`src/rtl/lsu_pkg.sv`:
```
// Shared types and helpers for the load/store unit: FSM states, funct3 codes,
// byte-mask and alignment helpers.
package lsu_pkg;

    typedef enum logic [1:0] {
        IDLE = 2'd0,
        REQ  = 2'd1,
        DONE = 2'd2
    } lsu_state_e;

    localparam logic [2:0] F3_B  = 3'b000;
    localparam logic [2:0] F3_H  = 3'b001;
    localparam logic [2:0] F3_W  = 3'b010;
    localparam logic [2:0] F3_D  = 3'b011;
    localparam logic [2:0] F3_BU = 3'b100;
    localparam logic [2:0] F3_HU = 3'b101;
    localparam logic [2:0] F3_WU = 3'b110;

    // funct3[1:0] encodes the access size for every legal code.
    function automatic logic [7:0] size_mask(input logic [2:0] f3);
        case (f3[1:0])
            2'd0:    return 8'h01;
            2'd1:    return 8'h03;
            2'd2:    return 8'h0F;
            default: return 8'hFF;
        endcase
    endfunction

    // Low address bits that must be zero for a naturally aligned access.
    function automatic logic [2:0] align_mask(input logic [2:0] f3);
        case (f3[1:0])
            2'd0:    return 3'b000;
            2'd1:    return 3'b001;
            2'd2:    return 3'b011;
            default: return 3'b111;
        endcase
    endfunction

    function automatic logic f3_illegal(input logic [2:0] f3, input logic is_store,
                                        input logic rv64);
        logic bad;
        bad = (f3 == 3'b111);
        if (!rv64 && (f3 == F3_D || f3 == F3_WU))
            bad = 1'b1;
        if (is_store && f3[2])
            bad = 1'b1;
        return bad;
    endfunction

endpackage

```
`src/rtl/load_store_unit_if.sv`:
```
// Data-memory req/ack port between the load/store unit (master) and memory (slave).
interface load_store_unit_if #(
    parameter int XLEN   = 32,
    parameter int ADDR_W = 32
);
    logic                req;
    logic                we;
    logic [ADDR_W-1:0]   addr;
    logic [XLEN-1:0]     wdata;
    logic [XLEN/8-1:0]   be;
    logic [XLEN-1:0]     rdata;
    logic                ack;

    modport master (output req, we, addr, wdata, be, input rdata, ack);
    modport slave  (input req, we, addr, wdata, be, output rdata, ack);
endinterface

```
`src/rtl/lsu_lane_align.sv`:
```
// Combinational byte-lane steering: store shift and byte enables, plus load
// extraction with sign/zero extension.
module lsu_lane_align
    import lsu_pkg::*;
#(
    parameter int  XLEN   = 32,
    localparam int LANE_W = $clog2(XLEN/8)
) (
    input  logic [2:0]        funct3_i,
    input  logic [LANE_W-1:0] lane_i,
    input  logic [XLEN-1:0]   store_data_i,
    input  logic [XLEN-1:0]   rdata_i,
    output logic [XLEN-1:0]   wdata_o,
    output logic [XLEN/8-1:0] be_o,
    output logic [XLEN-1:0]   load_data_o
);
    logic [LANE_W+2:0] shamt;
    logic [XLEN-1:0]   shifted;

    assign shamt   = {lane_i, 3'b000};
    assign wdata_o = store_data_i << shamt;
    assign be_o    = (XLEN/8)'(size_mask(funct3_i)) << lane_i;
    assign shifted = rdata_i >> shamt;

    always_comb begin
        load_data_o = shifted;
        case (funct3_i)
            F3_B:    load_data_o = XLEN'($signed(shifted[7:0]));
            F3_BU:   load_data_o = XLEN'(shifted[7:0]);
            F3_H:    load_data_o = XLEN'($signed(shifted[15:0]));
            F3_HU:   load_data_o = XLEN'(shifted[15:0]);
            F3_W:    load_data_o = XLEN'($signed(shifted[31:0]));
            F3_WU:   load_data_o = XLEN'(shifted[31:0]);
            F3_D:    load_data_o = shifted;
            default: load_data_o = shifted;
        endcase
    end
endmodule

```
`src/rtl/load_store_unit.sv`:
```
// Multicycle RV32I/RV64I load/store datapath with req/ack memory port and ack timeout.
// Optional: define LSU_MISALIGN_TRAP_EN to trap misaligned accesses instead of aligning them.
module load_store_unit
    import lsu_pkg::*;
#(
    parameter int XLEN     = 32,
    parameter int ADDR_W   = 32,
    parameter int MAX_WAIT = 16
) (
    input  logic              clk,
    input  logic              rst,
    input  logic              start_i,
    input  logic              is_store_i,
    input  logic [2:0]        funct3_i,
    input  logic [XLEN-1:0]   base_i,
    input  logic [XLEN-1:0]   offset_i,
    input  logic [XLEN-1:0]   store_data_i,
    output logic              busy_o,
    output logic              done_o,
    output logic              error_o,
    output logic [XLEN-1:0]   load_data_o,
    load_store_unit_if.master mem
);
    localparam int LANE_W = $clog2(XLEN/8);
    localparam int WAIT_W = (MAX_WAIT < 2) ? 1 : $clog2(MAX_WAIT + 1);

    lsu_state_e        state_q, state_d;
    logic              is_store_q, is_store_d;
    logic [2:0]        funct3_q, funct3_d;
    logic [ADDR_W-1:0] addr_q, addr_d;
    logic [XLEN-1:0]   store_data_q, store_data_d;
    logic [XLEN-1:0]   load_data_q, load_data_d;
    logic [WAIT_W-1:0] wait_q, wait_d;
    logic              err_q, err_d;

    logic [ADDR_W-1:0] eff_addr;
    logic [ADDR_W-1:0] aligned_addr;
    logic              reject;
    logic              in_req;
    logic [XLEN-1:0]   lane_wdata;
    logic [XLEN/8-1:0] lane_be;
    logic [XLEN-1:0]   lane_load;

    assign eff_addr     = ADDR_W'(base_i + offset_i);
    assign aligned_addr = {eff_addr[ADDR_W-1:3], eff_addr[2:0] & ~align_mask(funct3_i)};

`ifdef LSU_MISALIGN_TRAP_EN
    assign reject = f3_illegal(funct3_i, is_store_i, XLEN == 64) ||
                    (|(eff_addr[2:0] & align_mask(funct3_i)));
`else
    assign reject = f3_illegal(funct3_i, is_store_i, XLEN == 64);
`endif

    lsu_lane_align #(.XLEN(XLEN)) u_lane_align (
        .funct3_i     (funct3_q),
        .lane_i       (addr_q[LANE_W-1:0]),
        .store_data_i (store_data_q),
        .rdata_i      (mem.rdata),
        .wdata_o      (lane_wdata),
        .be_o         (lane_be),
        .load_data_o  (lane_load)
    );

    always_comb begin
        state_d      = state_q;
        is_store_d   = is_store_q;
        funct3_d     = funct3_q;
        addr_d       = addr_q;
        store_data_d = store_data_q;
        load_data_d  = load_data_q;
        wait_d       = wait_q;
        err_d        = err_q;
        case (state_q)
            IDLE: begin
                err_d = 1'b0;
                if (start_i) begin
                    is_store_d   = is_store_i;
                    funct3_d     = funct3_i;
                    addr_d       = aligned_addr;
                    store_data_d = store_data_i;
                    wait_d       = '0;
                    if (reject) begin
                        err_d   = 1'b1;
                        state_d = DONE;
                    end else begin
                        state_d = REQ;
                    end
                end
            end
            REQ: begin
                if (mem.ack) begin
                    if (!is_store_q)
                        load_data_d = lane_load;
                    state_d = DONE;
                end else begin
                    wait_d = wait_q + 1'b1;
                    // The counter covers the cycle just ending, so compare post-increment.
                    if (MAX_WAIT != 0 && (32'(wait_q) + 32'd1) == 32'(MAX_WAIT)) begin
                        err_d   = 1'b1;
                        state_d = DONE;
                    end
                end
            end
            DONE:    state_d = IDLE;
            default: state_d = IDLE;
        endcase
    end

    always_ff @(posedge clk or posedge rst) begin
        if (rst) begin
            state_q      <= IDLE;
            is_store_q   <= 1'b0;
            funct3_q     <= '0;
            addr_q       <= '0;
            store_data_q <= '0;
            load_data_q  <= '0;
            wait_q       <= '0;
            err_q        <= 1'b0;
        end else begin
            state_q      <= state_d;
            is_store_q   <= is_store_d;
            funct3_q     <= funct3_d;
            addr_q       <= addr_d;
            store_data_q <= store_data_d;
            load_data_q  <= load_data_d;
            wait_q       <= wait_d;
            err_q        <= err_d;
        end
    end

    // Bus outputs decode straight from the state register so reset clears them at once.
    assign in_req      = (state_q == REQ);
    assign mem.req     = in_req;
    assign mem.we      = in_req && is_store_q;
    assign mem.addr    = addr_q;
    assign mem.be      = in_req ? lane_be : '0;
    assign mem.wdata   = in_req ? lane_wdata : '0;

    assign busy_o      = (state_q != IDLE);
    assign done_o      = (state_q == DONE);
    assign error_o     = (state_q == DONE) && err_q;
    assign load_data_o = load_data_q;

endmodule

```
`src/flat_wrapper.sv`:
```
// flat-port wrapper written by rule: the top's interface ports become plain ports
module load_store_unit_flat import lsu_pkg::*;
#(
    parameter int XLEN     = 32,
    parameter int ADDR_W   = 32,
    parameter int MAX_WAIT = 16
)
  (clk, rst, start_i, is_store_i, funct3_i, base_i, offset_i, store_data_i, busy_o, done_o, error_o, load_data_o, mem_req, mem_we, mem_addr, mem_wdata, mem_be, mem_rdata, mem_ack);
  load_store_unit_if #(.XLEN(XLEN), .ADDR_W(ADDR_W)) mem_i ();
  input  logic clk;
  input  logic rst;
  input  logic start_i;
  input  logic is_store_i;
  input  logic [2:0] funct3_i;
  input  logic [XLEN-1:0] base_i;
  input  logic [XLEN-1:0] offset_i;
  input  logic [XLEN-1:0] store_data_i;
  output logic busy_o;
  output logic done_o;
  output logic error_o;
  output logic [XLEN-1:0] load_data_o;
  output wire logic [$bits(mem_i.req)-1:0] mem_req;
  output wire logic [$bits(mem_i.we)-1:0] mem_we;
  output wire logic [$bits(mem_i.addr)-1:0] mem_addr;
  output wire logic [$bits(mem_i.wdata)-1:0] mem_wdata;
  output wire logic [$bits(mem_i.be)-1:0] mem_be;
  input wire logic [$bits(mem_i.rdata)-1:0] mem_rdata;
  input wire logic [$bits(mem_i.ack)-1:0] mem_ack;
  assign mem_req = mem_i.req;
  assign mem_we = mem_i.we;
  assign mem_addr = mem_i.addr;
  assign mem_wdata = mem_i.wdata;
  assign mem_be = mem_i.be;
  assign mem_i.rdata = mem_rdata;
  assign mem_i.ack = mem_ack;
  load_store_unit #(.XLEN(XLEN), .ADDR_W(ADDR_W), .MAX_WAIT(MAX_WAIT)) u_core (.clk(clk), .rst(rst), .start_i(start_i), .is_store_i(is_store_i), .funct3_i(funct3_i), .base_i(base_i), .offset_i(offset_i), .store_data_i(store_data_i), .busy_o(busy_o), .done_o(done_o), .error_o(error_o), .load_data_o(load_data_o), .mem(mem_i));
endmodule
```
`config.mk`:
```
export PLATFORM = ihp-sg13g2
export DESIGN_NAME = load_store_unit_flat
export DESIGN_NICKNAME = d
export VERILOG_FILES = /design/src/rtl/lsu_pkg.sv /design/src/rtl/load_store_unit_if.sv /design/src/rtl/lsu_lane_align.sv /design/src/rtl/load_store_unit.sv /design/src/flat_wrapper.sv
export SDC_FILE = /design/constraint.sdc
export NUM_CORES = 1
export LEC_CHECK = 0
export BUFFER_PORTS_ARGS = -buffer_cell sg13g2_buf_2
export CAP_MARGIN = 20
export CORE_ASPECT_RATIO = 1.1
export CORE_MARGIN = 24
export CORE_UTILIZATION = 25
export CTS_BUF_LIST = sg13g2_buf_16
export DETAILED_ROUTE_END_ITERATION = 8
export PLACE_DENSITY = 0.52
export SLEW_MARGIN = 15
export SYNTH_ARGS = -nofsm -noshare
export SYNTH_HDL_FRONTEND = slang
export SYNTH_SLANG_ARGS = --single-unit
```
`constraint.sdc`:
```
create_clock -name clk -period 2.96 [get_ports clk]
set_input_delay 0.592 -clock clk [delete_from_list [all_inputs] [get_ports clk]]
set_output_delay 0.592 -clock clk [all_outputs]
set_load 0.02 [all_outputs]
```
==> results.toml <==
[timing]
worst_pin_slew_ns = 0.304
maxClockFrequency_mhz = 422
min_period_ns = 2.37
grt_setup_unrepaired = "no"
skew_ns = 0.00303
setup_viol = 0
timing.max_slew.rel_slack_pct = 87.9
hold_viol = 0
drv_fanout = 1
maxSlewViolCount = 0
fin_crit_sh_pct = 80.0
tns_ns = 0
timing.hold.ws_ns = 0.278

[route]
wl_metal4_um = 244
wl_per_cell_um = 32.6
wl_um = 34400
drt_iter0_drc = 306
dr.pass1.iters = 4
viasPerCell = 5.91
post-route-drc-count = 0
wl_metal2_um = 18100
vias = 6245
ant_nets = 0
wl_metal3_um = 16000

[synthesis]
synth_cell_types = 34
synth_top_area_share_pct = 43.1
netlist_top_cells_area = "dfrbpq_1, mux2_1, xnor2_1"
ys_seq_area_share_pct = 43.1
syn-cell-area_mm2 = 0.0123
synthCells = 780
ys_ff_latch = 108
synth_area_leader_cell = "dfrbpq_1"
synth_nets = 916
yosys_warnings = 1
syn_area_per_cell_um2 = 15.7

[setup_path]
endpoint = "u_core.mem.addr[31]$_DFFE_PP0P_"
slowest_delay_ns = 0.31
cp-end-kind = "flip-flop"
cp-start-kind = "primary input"
timing.rr.start = "u_core.mem.addr[0]$_DFFE_PP0P_"
r2r_end = "u_core.load_data_o[29]$_DFFE_PP0P_"
path_depth = 13
cp_slowest_cell = "a221oi_1"
timing.critical_path.from = "offset_i[0]"
worstPathMaxFanout = 4
critPathRequiredTime_ns = 3.05
rrSetupSlack_ns = 1.05
reg2reg_depth = 10
critPathTopFamily = "compound AO/OA/AOI/OAI gates"
critical_path_arrival_ns = 2.46
critPathKind = "in -> reg"
crit_buf_inv = 1
crit_path_cell_trace = "buf_2, a21o_1, a21oi_2, a22oi_1, a221oi_1, a21o_1, a21o_2, nand2_2, a221oi_1, o21ai_1, a21oi_2, xnor2_1, o21ai_1"

[floorplanning]
io_pins = 241
die_x_um = 259
taps = 0
row_count = 60
chipHeight_um = 280
start_util_pct = 25.7
dieArea_mm2 = 0.0727
core-area_mm2 = 0.0478

[clock_network]
cts_max_level = 4
cts_root_buf = "buf_16"
ctsHoldBuffers = 0
clk_path_buf_depth = 2
cts_resized = 0
numCtsBuffers = 17
clock_sinks = 108
cts.clk_slew.worst_paths_ns = 0.03
insertion_delay_ns = 0.22
cts_tree = "done"
cts_setup_buffers = 0

[final_layout]
finalNonFillerCells = 1056
n_antenna_cell = 0
syn_to_final_growth_pct = 24.5
final_layout_size_suffix_gt1_share_pct = 25.3
final_nets = 1190

[pwr]
switching_share_pct = 31.0
powerDensity_mw_per_mm2 = 461
comb_power_share_pct = 36.3
ir_drop_mv = 22.6
switchingPower_w = 0.00218
p_int_w = 0.00485
p_leak_nw = 2110
p_clk_share_pct = 18.1
power_frac_seq_pct = 45.6
fin_total_pwr_w = 0.00703

[min_path]
hp-class = "reg -> reg"

[outcome]
status = "finished with violations"
violations = "max-fanout violations"

[flow_run]
cap_violations = 0

[place]
portBuffers = 240
dp_cells = 1035
dpl.hpwl_um = 29200
place_congestion = 0.560

[global_route]
antenna_found_initial = 0
grt_first_pass_wirelength_um = 49800
overflow = 0
grt_max_degree = 17
grt_usage_pct = 6.19
grt_pass1_vias = 6733
-- worst min-delay path by stage --
stage | depth (start not counted) | slack (ns) | to | startpoint
after floorplan | 2 | 0.26 | u_core.err_q$_DFFE_PP0P_ | u_core.err_q$_DFFE_PP0P_
after global placement | 2 | 0.27 | u_core.mem.addr[3]$_DFFE_PP0P_ | u_core.mem.addr[3]$_DFFE_PP0P_
after detailed placement | 2 | 0.28 | u_core.err_q$_DFFE_PP0P_ | u_core.err_q$_DFFE_PP0P_
after CTS | 2 | 0.28 | u_core.mem.addr[18]$_DFFE_PP0P_ | u_core.mem.addr[18]$_DFFE_PP0P_
after global routing | 2 | 0.30 | u_core.mem.addr[5]$_DFFE_PP0P_ | u_core.mem.addr[5]$_DFFE_PP0P_
final | 2 | 0.28 | u_core.err_q$_DFFE_PP0P_ | u_core.err_q$_DFFE_PP0P_
-- cell usage in the layout, fill, tap and decap left out, types with 5 or more instances in the layout --
| master | synthesis | layout |
|---|---|---|
| xnor2_1 | 43 | 43 |
| mux2_1 | 77 | 77 |
| nand3_1 | 5 | 5 |
| dfrbpq_1 | 108 | 108 |
| nor2b_1 | 6 | 6 |
| nor2_1 | 69 | 69 |
| nand2_1 | 74 | 74 |
| inv_1 | 49 | 53 |
| o21ai_1 | 68 | 68 |
| a21oi_1 | 37 | 37 |
| a22oi_1 | 55 | 55 |
| xor2_1 | 20 | 20 |
| buf_2 | 7 | 242 |
| buf_16 | 0 | 17 |
| or2_1 | 16 | 16 |
| and2_1 | 35 | 35 |
| nor3_1 | 16 | 16 |
| a21o_1 | 17 | 17 |
| buf_1 | 38 | 64 |
| a221oi_1 | 7 | 7 |
-- registers in the layout, summed over array words and instances, names as in the netlist --
signal and cells:
u_core.wait_q 5, u_core.mem.addr 32, u_core.funct3_q 3, u_core.load_data_o 32, u_core.store_data_q 32, u_core.err_q 1
u_core.state_q 2, u_core.is_store_q 1
-- power groups by stage --
stage / Sequential (W) / Combinational [W] / Clock [W]
6_report: 0.00321 / 0.00256 / 0.00127
5_1_grt: 0.00329 / 0.00283 / 0.00136
4_1_cts: 0.00322 / 0.00261 / 0.00130
3_5_place_dp: 0.00323 / 0.00260 / 0
3_3_place_gp: 0.00323 / 0.00259 / 0
2_1_floorplan: 0.00334 / 0.00145 / 0
-- stage by stage --
step | cell area, um^2 | setup WS [ns] | util, %
after floorplan | 12300 | 0.305 | -
final | 15300 | 0.591 | 32.0
after CTS | 15300 | 0.574 | 32.0
after global routing | 15300 | 0.438 | 32.0
after detailed placement | 14500 | 0.338 | 30.3
after global placement | 14500 | 0.414 | 30.3
-- final cells by class --
type | instances | area, um^2
Clock buffer | 17 | 771
Inverter | 49 | 267
Sequential cell | 108 | 5290
Clock inverter | 4 | 21.8
Fill cell | 3216 | 32500
Multi-Input combinational cell | 572 | 6260
Timing Repair Buffer | 306 | 2660
-- worst reg2reg max path: stages, from the launching register on --
cell and delay, ns:
dfrbpq_1 0.17, buf_1 0.20, buf_1 0.25, mux2_1 0.23, nand2_1 0.05, o21ai_1 0.07, a21oi_1 0.10, nor2b_1 0.20
buf_1 0.19, buf_1 0.22, a22oi_1 0.10
-- Yosys cell counts (all sizes together) --
library cell	n
mux2	77
nand2	75
dfrbpq	108
nor3	16
nand2b	4
and2	35
xor2	20
buf	51
and3	5
nor2	69
nor2b	6
a22oi	55
xnor2	43
nand3	5
and4	2
nand4	2
nor4	2
a21oi	41
a221oi	7
a21o	18
o21ai	68
inv	49
or2	16
or3	2
nand3b	2
or4	2
-- cells by family (layout without fill, tap and decap cells) --
group           count (synthesis)  count (layout)  synth area share, %
simple gates                  243             243                 16.4
buf+inv                       100             376                 5.80
xor+xnor                       63              63                 7.46
compound gates                189             189                 15.8
flops                         108             108                 43.1
mux                            77              77                 11.4
-- layer usage --
| layer | up-vias | GRT usage [%] | part of all wire (%) |
|---|---|---|---|
| Metal5 | - | 0 | 0.026 |
| Metal4 | 6 | 0 | 0.71 |
| Metal3 | 63 | 10.3 | 47 |
| Metal2 | 2877 | 14.9 | 53 |
| Metal1 | 3299 | - | - |
(Power assumes the default switching activity.)
